### src/rtl/mips_pkg.sv
// Shared definitions for the multicycle MIPS controller: opcodes, FSM states,
// datapath mux encodings and the control word passed from the decoder.
package mips_pkg;

    localparam logic [5:0] OP_RTYPE = 6'b000000;
    localparam logic [5:0] OP_LW    = 6'b100011;
    localparam logic [5:0] OP_SW    = 6'b101011;
    localparam logic [5:0] OP_BEQ   = 6'b000100;
    localparam logic [5:0] OP_ADDI  = 6'b001000;
    localparam logic [5:0] OP_J     = 6'b000010;

    typedef enum logic [3:0] {
        S_IDLE    = 4'd0,
        S_FETCH   = 4'd1,
        S_DECODE  = 4'd2,
        S_MEMADR  = 4'd3,
        S_MEMRD   = 4'd4,
        S_MEMWB   = 4'd5,
        S_MEMWR   = 4'd6,
        S_RTYPEEX = 4'd7,
        S_RTYPEWB = 4'd8,
        S_BEQEX   = 4'd9,
        S_ADDIEX  = 4'd10,
        S_ADDIWB  = 4'd11,
        S_JEX     = 4'd12,
        S_TRAP    = 4'd13
    } state_t;

    typedef enum logic [1:0] {
        SRCB_REG    = 2'b00,
        SRCB_FOUR   = 2'b01,
        SRCB_IMM    = 2'b10,
        SRCB_IMM_SL = 2'b11
    } alusrcb_t;

    typedef enum logic [1:0] {
        ALUOP_ADD   = 2'b00,
        ALUOP_SUB   = 2'b01,
        ALUOP_FUNCT = 2'b10
    } aluop_t;

    typedef enum logic [1:0] {
        PCSRC_ALU    = 2'b00,
        PCSRC_ALUOUT = 2'b01,
        PCSRC_JUMP   = 2'b10
    } pcsrc_t;

    typedef struct packed {
        logic     mem_req;
        logic     iord;
        logic     memwrite;
        logic     irwrite;
        logic     regdst;
        logic     memtoreg;
        logic     regwrite;
        logic     alusrca;
        alusrcb_t alusrcb;
        aluop_t   aluop;
        pcsrc_t   pcsrc;
        logic     pcwrite;
        logic     branch;
    } ctrl_t;

    // States that own the memory port and may stall on mem_ready.
    function automatic logic is_mem_wait(input state_t s);
        return (s == S_FETCH) || (s == S_MEMRD) || (s == S_MEMWR);
    endfunction

endpackage

### src/rtl/mips_mc_outdec.sv
// State-to-control-word decoder. Pure combinational; only irwrite/pcwrite in
// FETCH look at mem_ready, everything else is a function of the state alone.
module mips_mc_outdec
    import mips_pkg::*;
(
    input  state_t state,
    input  logic   mem_ready,
    output ctrl_t  ctrl
);

    always_comb begin
        // NOTE: assigning the whole word first means every path drives every
        // bit, so no latch can be inferred and unlisted outputs read as 0.
        ctrl = '0;
        case (state)
            S_FETCH: begin
                ctrl.mem_req = 1'b1;
                ctrl.alusrcb = SRCB_FOUR;
                ctrl.irwrite = mem_ready;
                ctrl.pcwrite = mem_ready;
            end
            S_DECODE: begin
                ctrl.alusrcb = SRCB_IMM_SL;
            end
            S_MEMADR, S_ADDIEX: begin
                ctrl.alusrca = 1'b1;
                ctrl.alusrcb = SRCB_IMM;
            end
            S_MEMRD: begin
                ctrl.mem_req = 1'b1;
                ctrl.iord    = 1'b1;
            end
            S_MEMWB: begin
                ctrl.memtoreg = 1'b1;
                ctrl.regwrite = 1'b1;
            end
            S_MEMWR: begin
                ctrl.mem_req  = 1'b1;
                ctrl.iord     = 1'b1;
                ctrl.memwrite = 1'b1;
            end
            S_RTYPEEX: begin
                ctrl.alusrca = 1'b1;
                ctrl.aluop   = ALUOP_FUNCT;
            end
            S_RTYPEWB: begin
                ctrl.regdst   = 1'b1;
                ctrl.regwrite = 1'b1;
            end
            S_BEQEX: begin
                ctrl.alusrca = 1'b1;
                ctrl.aluop   = ALUOP_SUB;
                ctrl.branch  = 1'b1;
                ctrl.pcsrc   = PCSRC_ALUOUT;
            end
            S_ADDIWB: begin
                ctrl.regwrite = 1'b1;
            end
            S_JEX: begin
                ctrl.pcsrc   = PCSRC_JUMP;
                ctrl.pcwrite = 1'b1;
            end
            default: ;
        endcase
    end

endmodule

### src/rtl/mips_mc_ctrl.sv
// Multicycle MIPS control FSM with a shared memory port, mem_ready stalls,
// a memory watchdog and sticky halt/illegal-opcode flags.
module mips_mc_ctrl
    import mips_pkg::*;
#(
    parameter int unsigned TIMEOUT = 255,
    parameter int unsigned CNT_W   = 8
) (
    input  logic       clk,
    input  logic       rst_n,
    input  logic [5:0] op,
    input  logic       mem_ready,
    output logic       mem_req,
    output logic       iord,
    output logic       memwrite,
    output logic       irwrite,
    output logic       regdst,
    output logic       memtoreg,
    output logic       regwrite,
    output logic       alusrca,
    output logic [1:0] alusrcb,
    output logic [1:0] aluop,
    output logic [1:0] pcsrc,
    output logic       pcwrite,
    output logic       branch,
    output logic       halted,
    output logic       illegal_op
);

    localparam logic [CNT_W-1:0] TO_LAST = CNT_W'(TIMEOUT - 1);

    state_t           state_q, state_d;
    logic [CNT_W-1:0] cnt_q, cnt_d;
    logic             halted_q, halted_d;
    logic             illegal_q, illegal_d;
    logic             wait_st;
    logic             timeout_hit;
    ctrl_t            ctrl;

    always_comb begin
        state_d   = state_q;
        cnt_d     = cnt_q;
        halted_d  = halted_q;
        illegal_d = illegal_q;

        wait_st     = is_mem_wait(state_q);
        // The wait that would take the count to TIMEOUT is the last one allowed;
        // a mem_ready in that same cycle still completes the access.
        timeout_hit = (TIMEOUT != 0) && wait_st && !mem_ready && (cnt_q == TO_LAST);

        case (state_q)
            S_IDLE:    state_d = S_FETCH;
            S_FETCH:   if (mem_ready) state_d = S_DECODE;
            S_DECODE: begin
                case (op)
                    OP_RTYPE:     state_d = S_RTYPEEX;
                    OP_LW, OP_SW: state_d = S_MEMADR;
                    OP_BEQ:       state_d = S_BEQEX;
                    OP_ADDI:      state_d = S_ADDIEX;
                    OP_J:         state_d = S_JEX;
                    default: begin
                        state_d   = S_TRAP;
                        illegal_d = 1'b1;
                    end
                endcase
            end
            S_MEMADR:  state_d = (op == OP_LW) ? S_MEMRD : S_MEMWR;
            S_MEMRD:   if (mem_ready) state_d = S_MEMWB;
            S_MEMWB:   state_d = S_FETCH;
            S_MEMWR:   if (mem_ready) state_d = S_FETCH;
            S_RTYPEEX: state_d = S_RTYPEWB;
            S_RTYPEWB: state_d = S_FETCH;
            S_BEQEX:   state_d = S_FETCH;
            S_ADDIEX:  state_d = S_ADDIWB;
            S_ADDIWB:  state_d = S_FETCH;
            S_JEX:     state_d = S_FETCH;
            S_TRAP:    state_d = S_TRAP;
            default:   state_d = S_IDLE;
        endcase

        if (timeout_hit) begin
            state_d = S_TRAP;
        end
        if (state_d == S_TRAP) begin
            halted_d = 1'b1;
        end

        if (state_d != state_q) begin
            cnt_d = '0;
        end else if (wait_st && !mem_ready) begin
            cnt_d = cnt_q + CNT_W'(1);
        end
    end

    // NOTE: state uses non-blocking assignments so every flop samples the
    // pre-edge values; reset is asynchronous so it can abort a memory access.
    always_ff @(posedge clk or negedge rst_n) begin
        if (!rst_n) begin
            state_q   <= S_IDLE;
            cnt_q     <= '0;
            halted_q  <= 1'b0;
            illegal_q <= 1'b0;
        end else begin
            state_q   <= state_d;
            cnt_q     <= cnt_d;
            halted_q  <= halted_d;
            illegal_q <= illegal_d;
        end
    end

    mips_mc_outdec u_outdec (
        .state     (state_q),
        .mem_ready (mem_ready),
        .ctrl      (ctrl)
    );

    assign mem_req    = ctrl.mem_req;
    assign iord       = ctrl.iord;
    assign memwrite   = ctrl.memwrite;
    assign irwrite    = ctrl.irwrite;
    assign regdst     = ctrl.regdst;
    assign memtoreg   = ctrl.memtoreg;
    assign regwrite   = ctrl.regwrite;
    assign alusrca    = ctrl.alusrca;
    assign alusrcb    = ctrl.alusrcb;
    assign aluop      = ctrl.aluop;
    assign pcsrc      = ctrl.pcsrc;
    assign pcwrite    = ctrl.pcwrite;
    assign branch     = ctrl.branch;
    assign halted     = halted_q;
    assign illegal_op = illegal_q;

endmodule

### config.mk
export PLATFORM = ihp-sg13g2
export DESIGN_NAME = mips_mc_ctrl
export DESIGN_NICKNAME = d
export VERILOG_FILES = /design/src/rtl/mips_pkg.sv /design/src/rtl/mips_mc_outdec.sv /design/src/rtl/mips_mc_ctrl.sv
export SDC_FILE = /design/constraint.sdc
export NUM_CORES = 1
export LEC_CHECK = 0
export ABC_AREA = 1
export ABC_CLOCK_PERIOD_IN_PS = 1550
export BUFFER_PORTS_ARGS = -buffer_cell sg13g2_buf_4
export CAP_MARGIN = 10
export CORE_MARGIN = 20
export CORE_UTILIZATION = 28
export CTS_CLUSTER_SIZE = 4
export DETAILED_ROUTE_END_ITERATION = 16
export HOLD_SLACK_MARGIN = 0.03
export MAX_ROUTING_LAYER = Metal4
export PLACE_DENSITY_LB_ADDON = 0.15
export SLEW_MARGIN = 20
export SYNTH_ARGS = -nofsm -noshare
export SYNTH_HDL_FRONTEND = slang
export SYNTH_SLANG_ARGS = --single-unit
export TNS_END_PERCENT = 5
### constraint.sdc
create_clock -name clk -period 1.55 [get_ports clk]
set_clock_uncertainty 0.15 [all_clocks]
set_input_delay 0.2325 -clock clk [delete_from_list [all_inputs] [get_ports clk]]
set_output_delay 0.2325 -clock clk [all_outputs]
set_load 0.01 [all_outputs]
# Yosys cells after proc, flatten, opt, wreduce, memory -nomap -nowiden
# Index checks and enable logic that the tools add are counted.
# W data, S select, Z words.
# totals
ff_bits,14
input_bits,9
output_inout_bits,18
wordCells,66
# classes
addsub,1
n_eq_ne,21
muxes,22
bitwise,1
n_reduce_logical,17
# ops
cell,n
$pmux W4 S9,1
$eq A4 B4 Y1 const B,7
$pmux W4 S5,1
$eq A4 B3 Y1 const B,4
$mux W4,4
$mux W8,2
$eq A6 B6 Y1 const B,2
$reduce_or A6 Y1,2
$mux W1,9
$add A8 B1 Y8 const B,1
$eq A4 B2 Y1 const B,2
$eq A8 B8 Y1 const B,1
$pmux W2 S2,2
$eq A6 B2 Y1 const B,1
$eq A6 B3 Y1 const B,1
$eq A6 B4 Y1 const B,1
$logic_not A6 Y1,1
$pmux W2 S3,1
$reduce_or A2 Y1,3
$reduce_or A3 Y1,2
$eq A4 B1 Y1 const B,1
$logic_not A4 Y1,1
$ne A4 B4 Y1,1
$reduce_or A4 Y1,1
other kinds (8),10

# Depth between registers and ports, before layout
# Gate-level depths: netlist of run 1.
# logic_depth
depth_word,8
depth_mapped,11
ltp_nobuf,11

# Hierarchy
# Synthesis of run 1 repeated with hierarchy kept, for this count alone.
# hier_totals
cells_unflattened,181
area_unflattened_um2,2122.8
# by_module_without_submodules
module,n_inst,cells_per_inst,area_per_inst_um2,seq_area_each_um2
mips_mc_ctrl,1,137,1772.7,685.8
mips_mc_outdec,1,44,350.2,0.0

# Worst setup path after synthesis of run 1
# Ideal clock, no wire load.
# synth_timing
kind,flip-flop to flip-flop
start,register state_q[1]
end,register cnt_q[7]
setup_time_ns,0.131
arrival_time_ns,0.969
required_time_ns,1.269
path_slack_ns,0.300
stages_incl_launch_ff,10
path_buffers,0
period_less_slack_ns,1.250
cell_sequence,dfrbpq_1 nand2b_1 nor2_2 nor3_2 nand2_1 nor2_2 nand2_1 nor2_1 xnor2_1 nor3_1
# synth_via
elab_chain_len,8
elab_cells_between_ends,27
cone_classes,14 x eq/ne; 6 x mux; 7 x reduce/logical
# synth_lines
element,line_no,rtl
"start, declared",mips_mc_ctrl.sv:32,"state_t state_q, state_d;"
"start signal, assigned",mips_mc_ctrl.sv:104,state_q <= state_d;
branches (longest 8 deep; another with $pmux W4 S9),--,
"end signal, assigned",mips_mc_ctrl.sv:105,cnt_q <= cnt_d;
"end, declared",mips_mc_ctrl.sv:33,"logic [CNT_W-1:0] cnt_q, cnt_d;"
# Several ways; the timed one is not identified.
# A chain may end at the register's enable or synchronous reset.

# Worst setup path after layout of run 1
# layout_timing
start,register state_q[2]
end,register cnt_q[0]
# Same word-level chain as after synthesis.

==> results of run 1 <==
Yosys cell counts (2+ instances only):
| library cell | n |
|---|---|
| nand2_1 | 22 |
| nor2_1 | 19 |
| a21oi_1 | 4 |
| nor2b_2 | 2 |
| buf_1 | 2 |
| o21ai_1 | 4 |
| nor3_1 | 11 |
| nand2_2 | 7 |
| nand4_1 | 2 |
| nand3_1 | 9 |
| xnor2_1 | 7 |
| inv_2 | 5 |
| nand2b_1 | 6 |
| nand3b_1 | 4 |
| nor2_2 | 8 |
| dfrbpq_1 | 14 |
| nor2b_1 | 2 |
| inv_1 | 16 |
flip-flops by register name, indices dropped and copies added, names as in the netlist:
| register | count |
|---|---|
| state_q | 4 |
| illegal_op | 1 |
| halted | 1 |
| cnt_q | 8 |
logic make-up (layout without fill, tap and decap cells):
kind of cell | Yosys count | after routing | share of synthesized area [%]
compound gates | 10 | 10 | 5.13
xor+xnor | 7 | 7 | 5.43
buf+inv | 24 | 56 | 7.95
flops | 14 | 14 | 36.6
simple gates | 94 | 94 | 44.9
power breakdown:
group / internal (uW) / switching [uW] / total (uW)
clock network: 71.5 / 75.0 / 147
registers: 606 / 55.7 / 662
logic: 378 / 491 / 869
worst max-delay path, stage by stage (launching register included):
cell and delay (ns):
dfrbpq_1 0.26, nand2_1 0.17, nand2_1 0.06, nand3_1 0.09
nor2_1 0.11, nand4_1 0.14, nand2_1 0.08, nand2_2 0.13
nor3_1 0.11
layout make-up:
cell class              count  area [um2]  area share (%)
clock buffers               3        43.5            1.88
inverters                  22         134            5.78
multi-input cells         111        1040            44.8
flip-flops and latches     14         689            29.7
repair buffers             31         414            17.8
metrics by stage:
| stage | setup TNS, ns | util [%] | total power (uW) | hold WS, ns | area (um2) |
|---|---|---|---|---|---|
| 2_1_floorplan | 0 | - | 1180 | 0.139 | 1870 |
| 3_3_place_gp | 0 | 36.6 | 1530 | 0.129 | 2260 |
| 3_5_place_dp | 0 | 36.6 | 1530 | 0.129 | 2260 |
| 4_1_cts | 0 | 37.3 | 1680 | 0.117 | 2300 |
| 5_1_grt | -0.0184 | 37.6 | 1810 | 0.115 | 2320 |
| 6_report | 0 | 37.6 | 1680 | 0.120 | 2320 |
worst min path at each step:
| stage | start | end | cells after the start | slack (ns) |
|---|---|---|---|---|
| 5_1_grt | rst_n | cnt_q[4]$_DFFE_PN0P_ | 1 | 0.11 |
| 4_1_cts | rst_n | cnt_q[4]$_DFFE_PN0P_ | 1 | 0.12 |
| 3_5_place_dp | illegal_op$_DFFE_PN0P_ | illegal_op$_DFFE_PN0P_ | 1 | 0.13 |
| 6_report | rst_n | cnt_q[5]$_DFFE_PN0P_ | 1 | 0.12 |
| 3_3_place_gp | illegal_op$_DFFE_PN0P_ | illegal_op$_DFFE_PN0P_ | 1 | 0.13 |
| 2_1_floorplan | illegal_op$_DFFE_PN0P_ | illegal_op$_DFFE_PN0P_ | 1 | 0.14 |
repair_timing:
action / CTS / global route
endpoints found under the setup margin: 0 / 9
setup buffers: 0 / 2
hold endpoints to repair: 0 / 0
resized for setup: 0 / 3
routing by layer:
metal,vias to the layer above,wire length (um),GRT usage (%)
Metal1,548,-,-
Metal2,433,1910,8.65
Metal3,2,1930,6.63
Metal4,0,7,0
Metal5,-,0,-
==> key figures, run 1 <==
Cells and area
  – Commonest non-fill, non-tap cells in the layout: buf_4 (29), nand2_1 (22), nor2_1 (18), inv_1 (16), dfrbpq_1 (12)
  – Layout area overhead: 24.0%
  – Ant. Diodes: 0
  – Fraction of layout cells with a size suffix above 1: 30.9%
  – Commonest non-fill, non-tap cell in the layout: buf_4
  – Fill cells: 432
  – Layout Cells excl Fill: 181
  – Nets: 192

Drt
  – Vias after detailed routing: 983
  – Drt first pass iters: 3
  – Post-DR wirelength/cell: 21.2 um
  – Via-to-Cell Ratio: 5.43
  – DRT antenna net count: 0
  – Routed WL: 3840 um
  – Iteration-0 DRC Markers: 28
  – DRC errors left: 0

Synth
  – Synth top area cells: dfrbpq_1 (37%), nand2_1 (8.5%), nor2_1 (7.4%)
  – Synth Register Bits: 14
  – Syn avg cell area: 12.6 um2
  – Post-synth top area share: 36.6%
  – Syn Nets: 158
  – Ys flop type: dfrbpq_1
  – Cell taking the most area after synthesis: dfrbpq_1
  – Mapped Area: 1870 um2
  – Post-Syn Instances: 149
  – Ys Warns: 1
  – Post-synthesis sequential area ratio: 36.6%
  – Post-synthesis cell type count: 23

Floorplan
  – Die Y: 122 um
  – Die Area: 14,800 um2
  – Core area: 6170 um2
  – Ports: 27
  – N_taps: 0
  – Initial Util: 30.4%
  – Die Wd: 122 um
  – # rows: 20

STA
  – Final WS setup: 0.125 ns
  – Final Critical Period: 1.43 ns
  – Max-fanout violation count: 0
  – Slew @ Worst Pin: 0.199 ns
  – RSZ-0062 raised after global routing: yes
  – Peak Freq: 702 MHz
  – Final period utilization: 91.9%
  – Setup violations, final: 0
  – Max Slew Vio Count: 0
  – Max-slew headroom: 92.1%
  – Final hold vios: 0

Critical path
  – Worst EP arrival: 1.32 ns
  – Critical register-to-register path startpoint: state_q[2]$_DFF_PN0_
  – CP endpoint kind: register
  – Worst R2R Path Depth: 8
  – Setup crit start kind: register
  – Worst Path Required: 1.44 ns
  – Worst Setup SP: state_q[2]$_DFF_PN0_
  – Setup Crit Path Kind: reg -> reg
  – R2r setup slk: 0.12 ns
  – Reg-to-reg endpoint: cnt_q[0]$_DFFE_PN0P_
  – Worst-path maximum fanout: 8
  – CP endpoint: cnt_q[0]$_DFFE_PN0P_

Clocking
  – TritonCTS clock tree: built
  – Clock Path Buffers: 2
  – H-Tree Depth: 1
  – Hold-fix buffers, CTS: 0
  – Clock root cell: buf_4
  – Worst-path clk slew: 0.05 ns
  – Cts bufs inserted: 3
  – CTS sink cnt: 14
  – Worst-skew pair later-pin latency: 0.17 ns

Placement
  – Routability cong.: 0.590
  – DP HPWL: 3280 um
  – Post-Place Cells: 176
  – IO buf count: 26
  – Placement Setup Slack: 0.0576 ns

GRT
  – Largest net degree at the start of global routing: 9
  – First-pass GRT wire length: 6310 um
  – Initial antenna violation count: 0
  – Total grt overflow: 0
  – Total global routing track utilization: 5.24%
  – Vias in the first global route: 1,062

Power
  – Peak supply drop: 3.75 mV
  – Pwr dens: 722 nW/um2
  – Leakage: 0.247 uW

Worst hold path
  – Hold WC Path Type: in -> async

Flow run
  – Max_cap viols: 0

Status
  – Outcome: complete, no violations
No activity file was read; power rests on OpenSTA's default activity.
==> run 2, diff against run 1 <==
--- a/config.mk
+++ b/config.mk
@@ -11,6 +11,7 @@
 export CAP_MARGIN = 10
 export CORE_MARGIN = 20
 export CORE_UTILIZATION = 28
+export CTS_BUF_LIST = sg13g2_buf_8
 export CTS_CLUSTER_SIZE = 4
 export DETAILED_ROUTE_END_ITERATION = 16
 export HOLD_SLACK_MARGIN = 0.03
==> key figures, run 2 (synthesis results as in run 1) <==
Power
  – Pint: 1130 uW
  – Power share of the sequential group: 38.0%
  – Psw: 623 uW
  – Switch share: 35.5%
  – Power, Total: 1760 uW
  – Pwr dens: 746 nW/um2
  – Leakage: 0.246 uW
  – Clk pwr share: 12.7%
  – Combinational share of power: 49.3%
  – Peak supply drop: 4.33 mV

Cells and area
  – Biggest regs: cnt_q x8, state_q x4
  – Core Util, Final: 38.1%
  – Multi-input gate area: 1040 um2
  – Largest register FFs: 8
  – Fraction of layout cells with a size suffix above 1: 31.5%
  – Commonest non-fill, non-tap cell in the layout: buf_4
  – Commonest non-fill, non-tap cells in the layout: buf_4 (26), nand2_1 (21), nor2_1 (19), inv_1 (16)
  – Largest Register: cnt_q
  – Fill cells: 431
  – Nets: 192
  – Ant. Diodes: 0
  – Register area: 691 um2
  – Layout area overhead: 25.6%

Placement
  – IO buf count: 26
  – Routability cong.: 0.590
  – Placement Setup Slack: 0.0576 ns
  – DP HPWL: 3280 um

GRT
  – Initial antenna violation count: 0
  – Total global routing track utilization: 5.25%
  – First-pass GRT wire length: 6310 um
  – Largest net degree at the start of global routing: 9
  – Vias in the first global route: 1,067
  – Total grt overflow: 0

Drt
  – Metal3 WL: 1920 um
  – Via-to-Cell Ratio: 5.38
  – Vias after detailed routing: 973
  – Post-DR wirelength/cell: 21.1 um
  – Wl on Metal2: 1890 um
  – DRC errors left: 0
  – Iteration-0 DRC Markers: 28
  – DRT antenna net count: 0
  – Metal4 Routed Length: 12 um
  – Drt first pass iters: 4
  – Top layer in use: Metal4
  – Routed WL: 3830 um

Floorplan
  – Ports: 27
  – Die Wd: 122 um
  – N_taps: 0
  – Die Y: 122 um
  – Core area: 6170 um2
  – Initial Util: 30.4%
  – # rows: 20
  – Die Area: 14,800 um2

Worst hold path
  – Hold EP: illegal_op$_DFFE_PN0P_
  – Hold path start: illegal_op$_DFFE_PN0P_
  – Hold WC Path Type: reg -> reg
  – WHS Path Cells: 1

Critical path
  – Setup Crit Path Kind: reg -> reg
  – Worst EP arrival: 1.25 ns
  – Worst-path maximum fanout: 8
  – Worst R2R Path Depth: 9
  – Worst Path Required: 1.39 ns
  – CP endpoint kind: register
  – Reg-to-reg endpoint: cnt_q[0]$_DFFE_PN0P_
  – Setup crit start kind: register
  – R2r setup slk: 0.14 ns
  – Critical register-to-register path startpoint: state_q[0]$_DFF_PN0_

Status
  – Outcome: complete, no violations

Clocking
  – Clock Path Buffers: 2
  – CTS sink cnt: 14
  – Worst-path clk slew: 0.03 ns
  – H-Tree Depth: 1
  – Hold-fix buffers, CTS: 0
  – Cts bufs inserted: 3
  – TritonCTS clock tree: built
  – Worst-skew pair later-pin latency: 0.13 ns
  – Clock root cell: buf_8

STA
  – Final hold vios: 0
  – Final period utilization: 90.7%
  – Sum Neg Setup Slack: 0 ns
  – Max Slew Vio Count: 0
  – Setup violations, final: 0
  – Final Critical Period: 1.41 ns
  – Peak Freq: 711 MHz
  – Final WS setup: 0.144 ns
  – Slew @ Worst Pin: 0.200 ns
  – Max-slew headroom: 92.0%
  – RSZ-0062 raised after global routing: no
  – Max-fanout violation count: 0

Flow run
  – Max_cap viols: 0
-- run 2: critical path, stage by stage (launching register included) --
cell	delay (ns)
dfrbpq_2	0.22
inv_2	0.06
nand2_1	0.09
nor2_1	0.08
nor2_1	0.11
nand2_1	0.10
nor2_1	0.11
xnor2_1	0.12
nand2_2	0.14
nor3_1	0.11
-- run 2: metal layers --
| layer | GRT usage (%) | vias up |
|---|---|---|
| Metal5 | - | - |
| Metal4 | 0 | 0 |
| Metal3 | 6.73 | 4 |
| Metal2 | 8.56 | 423 |
| Metal1 | - | 546 |
-- run 2: repair_timing --
item / in CTS / in global routing
setup buffers: 0 / 2
resized for setup: 0 / 4
setup endpoints to repair: 0 / 8
endpoints found under the hold margin: 0 / 0
-- run 2: final cells by class --
class,count,share of cell area (%)
clock buffers,3,3.01
inverters,22,5.71
multi-input cells,111,44.3
flip-flops and latches,14,29.4
repair buffers,31,17.6
-- run 2: worst max-delay path by stage --
stage / startpoint / to / slack [ns]
6_report: state_q[0]$_DFF_PN0_ / cnt_q[0]$_DFFE_PN0P_ / 0.14
3_5_place_dp: op[0] / cnt_q[0]$_DFFE_PN0P_ / 0.06
2_1_floorplan: state_q[1]$_DFF_PN0_ / cnt_q[7]$_DFFE_PN0P_ / 0.30
3_3_place_gp: op[0] / cnt_q[4]$_DFFE_PN0P_ / 0.10
4_1_cts: state_q[0]$_DFF_PN0_ / cnt_q[0]$_DFFE_PN0P_ / 0.08
5_1_grt: state_q[1]$_DFF_PN0_ / cnt_q[0]$_DFFE_PN0P_ / 0.01
-- run 2: metrics by stage --
stage,hold WS (ns),std cells,instance area [um2]
after floorplan,0.139,149,1870
after global placement,0.129,176,2260
after detailed placement,0.129,176,2260
after CTS,0.146,179,2330
after global routing,0.156,181,2350
final,0.143,181,2350
-- run 2: power groups by stage --
stage	clock [uW]	sequential (uW)	combinational, uW
5_1_grt	246	675	978
3_5_place_dp	0	664	866
6_report	223	667	865
2_1_floorplan	0	655	524
3_3_place_gp	0	663	863
4_1_cts	231	660	871
==> run 3, diff against run 2 <==
--- a/config.mk
+++ b/config.mk
@@ -9,7 +9,7 @@
 export ABC_CLOCK_PERIOD_IN_PS = 1550
 export BUFFER_PORTS_ARGS = -buffer_cell sg13g2_buf_4
 export CAP_MARGIN = 10
-export CORE_MARGIN = 20
+export CORE_MARGIN = 17
 export CORE_UTILIZATION = 28
 export CTS_BUF_LIST = sg13g2_buf_8
 export CTS_CLUSTER_SIZE = 4
==> key figures, run 3 (synthesis results as in run 1) <==
Drt
  – Routed WL: 3890 um
  – Post-DR wirelength/cell: 21.5 um
  – Via-to-Cell Ratio: 5.72
  – Drt first pass iters: 4
  – Iteration-0 DRC Markers: 59
  – DRT antenna net count: 0
  – Vias after detailed routing: 1,036
  – DRC errors left: 0

Clocking
  – CTS sink cnt: 14
  – Cts bufs inserted: 3
  – Clock root cell: buf_8
  – Hold-fix buffers, CTS: 0
  – TritonCTS clock tree: built
  – Worst-path clk slew: 0.03 ns
  – Worst-skew pair later-pin latency: 0.13 ns
  – Clock Path Buffers: 2
  – H-Tree Depth: 1

Cells and area
  – Layout Cells excl Fill: 181
  – Commonest non-fill, non-tap cells in the layout: buf_4 (26), nand2_1 (19), nor2_1 (17), inv_1 (16)
  – Multi-input gate area: 1060 um2
  – Register area: 691 um2
  – Largest Register: cnt_q
  – Fraction of layout cells with a size suffix above 1: 33.7%
  – Nets: 192
  – Biggest regs: cnt_q x8, state_q x4
  – Fill cells: 436
  – Largest register FFs: 8
  – Commonest non-fill, non-tap cell in the layout: buf_4
  – Ant. Diodes: 0
  – Layout area overhead: 26.4%

Critical path
  – Worst Path Required: 1.39 ns
  – Setup Crit Path Kind: reg -> reg
  – Worst R2R Path Depth: 9
  – Worst-path maximum fanout: 8
  – Setup crit start kind: register
  – CP endpoint kind: register
  – Worst EP arrival: 1.24 ns

Floorplan
  – Die Y: 116 um
  – # rows: 21
  – Die Area: 13,400 um2
  – Ports: 27
  – Core area: 6440 um2
  – N_taps: 0
  – Initial Util: 29.1%
  – Die Wd: 116 um

Placement
  – DP HPWL: 3250 um
  – Routability cong.: 0.571
  – IO buf count: 26
  – Post-Place Cells: 175

STA
  – Final period utilization: 90.5%
  – Max-fanout violation count: 0
  – Final Critical Period: 1.40 ns
  – Max Slew Vio Count: 0
  – Final hold slack: 0.149 ns
  – Setup violations, final: 0
  – Final hold vios: 0
  – Max-slew headroom: 91.2%
  – Peak Freq: 713 MHz
  – Slew @ Worst Pin: 0.220 ns

GRT
  – First-pass GRT wire length: 6420 um
  – Vias in the first global route: 1,047
  – Initial antenna violation count: 0
  – Total global routing track utilization: 5.94%
  – Total grt overflow: 0
  – Largest net degree at the start of global routing: 9

Worst hold path
  – Hold WC Path Type: reg -> reg
  – WHS Path Cells: 1

Status
  – Outcome: complete, no violations

Power
  – Power, Total: 1790 uW
  – Pwr dens: 755 nW/um2
  – Leakage: 0.264 uW
  – Peak supply drop: 5.74 mV

Flow run
  – Max_cap viols: 0
[run 3: changes by cell type in the layout (fill, tap and decap cells not counted)]
cell     before  now
nor2_1       19   17
nand2_1      21   19
nor2_2        8   10
nand2_2       8   10
[run 3: area by class of cell]
type                            instances  area share [%]
Timing Repair Buffer                   31            17.5
Inverter                               22            5.67
Sequential cell                        14            29.2
Multi-Input combinational cell        111            44.6
Clock buffer                            3            2.99
[run 3: final timing paths]
kind / startpoint / to / slack, ns
worst min-delay path: illegal_op$_DFFE_PN0P_ / illegal_op$_DFFE_PN0P_ / 0.15
worst min register to register: illegal_op$_DFFE_PN0P_ / illegal_op$_DFFE_PN0P_ / 0.15
min in group asynchronous: rst_n / state_q[1]$_DFF_PN0_ / 0.16
worst max register to register: state_q[3]$_DFF_PN0_ / cnt_q[6]$_DFFE_PN0P_ / 0.15
max in group asynchronous: rst_n / halted$_DFFE_PN0P_ / 0.81
worst max-delay path: state_q[3]$_DFF_PN0_ / cnt_q[6]$_DFFE_PN0P_ / 0.15
[run 3: critical path: stages (launching register included)]
cell and delay, ns:
dfrbpq_1 0.24, nor2_2 0.09, buf_1 0.09, a22oi_1 0.10, nand3b_1 0.11, nor2_1 0.12
nand2_2 0.07, nand2_1 0.05, nand2_2 0.11, nor3_1 0.13
[run 3: stage by stage]
stage / instance area (um2) / TNS, ns / util (%) / setup WS (ns)
floorplan: 1870 / 0 / - / 0.300
global placement: 2250 / 0 / 34.9 / 0.0766
detailed placement: 2250 / 0 / 34.9 / 0.105
CTS: 2320 / 0 / 36.0 / 0.0719
global route: 2370 / -0.00271 / 36.7 / -0.00271
finish: 2370 / 0 / 36.7 / 0.147
[run 3: report_power, final]
group / internal, uW / switching (uW)
Sequential: 610 / 60.0
Clock: 143 / 81.3
Combinational: 387 / 505
[run 3: per-layer routing]
layer	part of all wire (%)	wire length (um)	vias up	global-route usage (%)
Metal1	-	-	545	-
Metal2	53	2080	467	11.1
Metal3	44	1710	24	6.55
Metal4	2.4	95	0	0
Metal5	0	0	-	-
[run 3: repair_timing]
action,4_1_cts,5_1_grt
setup buffers,0,3
endpoints found under the setup margin,0,8
endpoints found under the hold margin,0,0
resized for setup,0,8
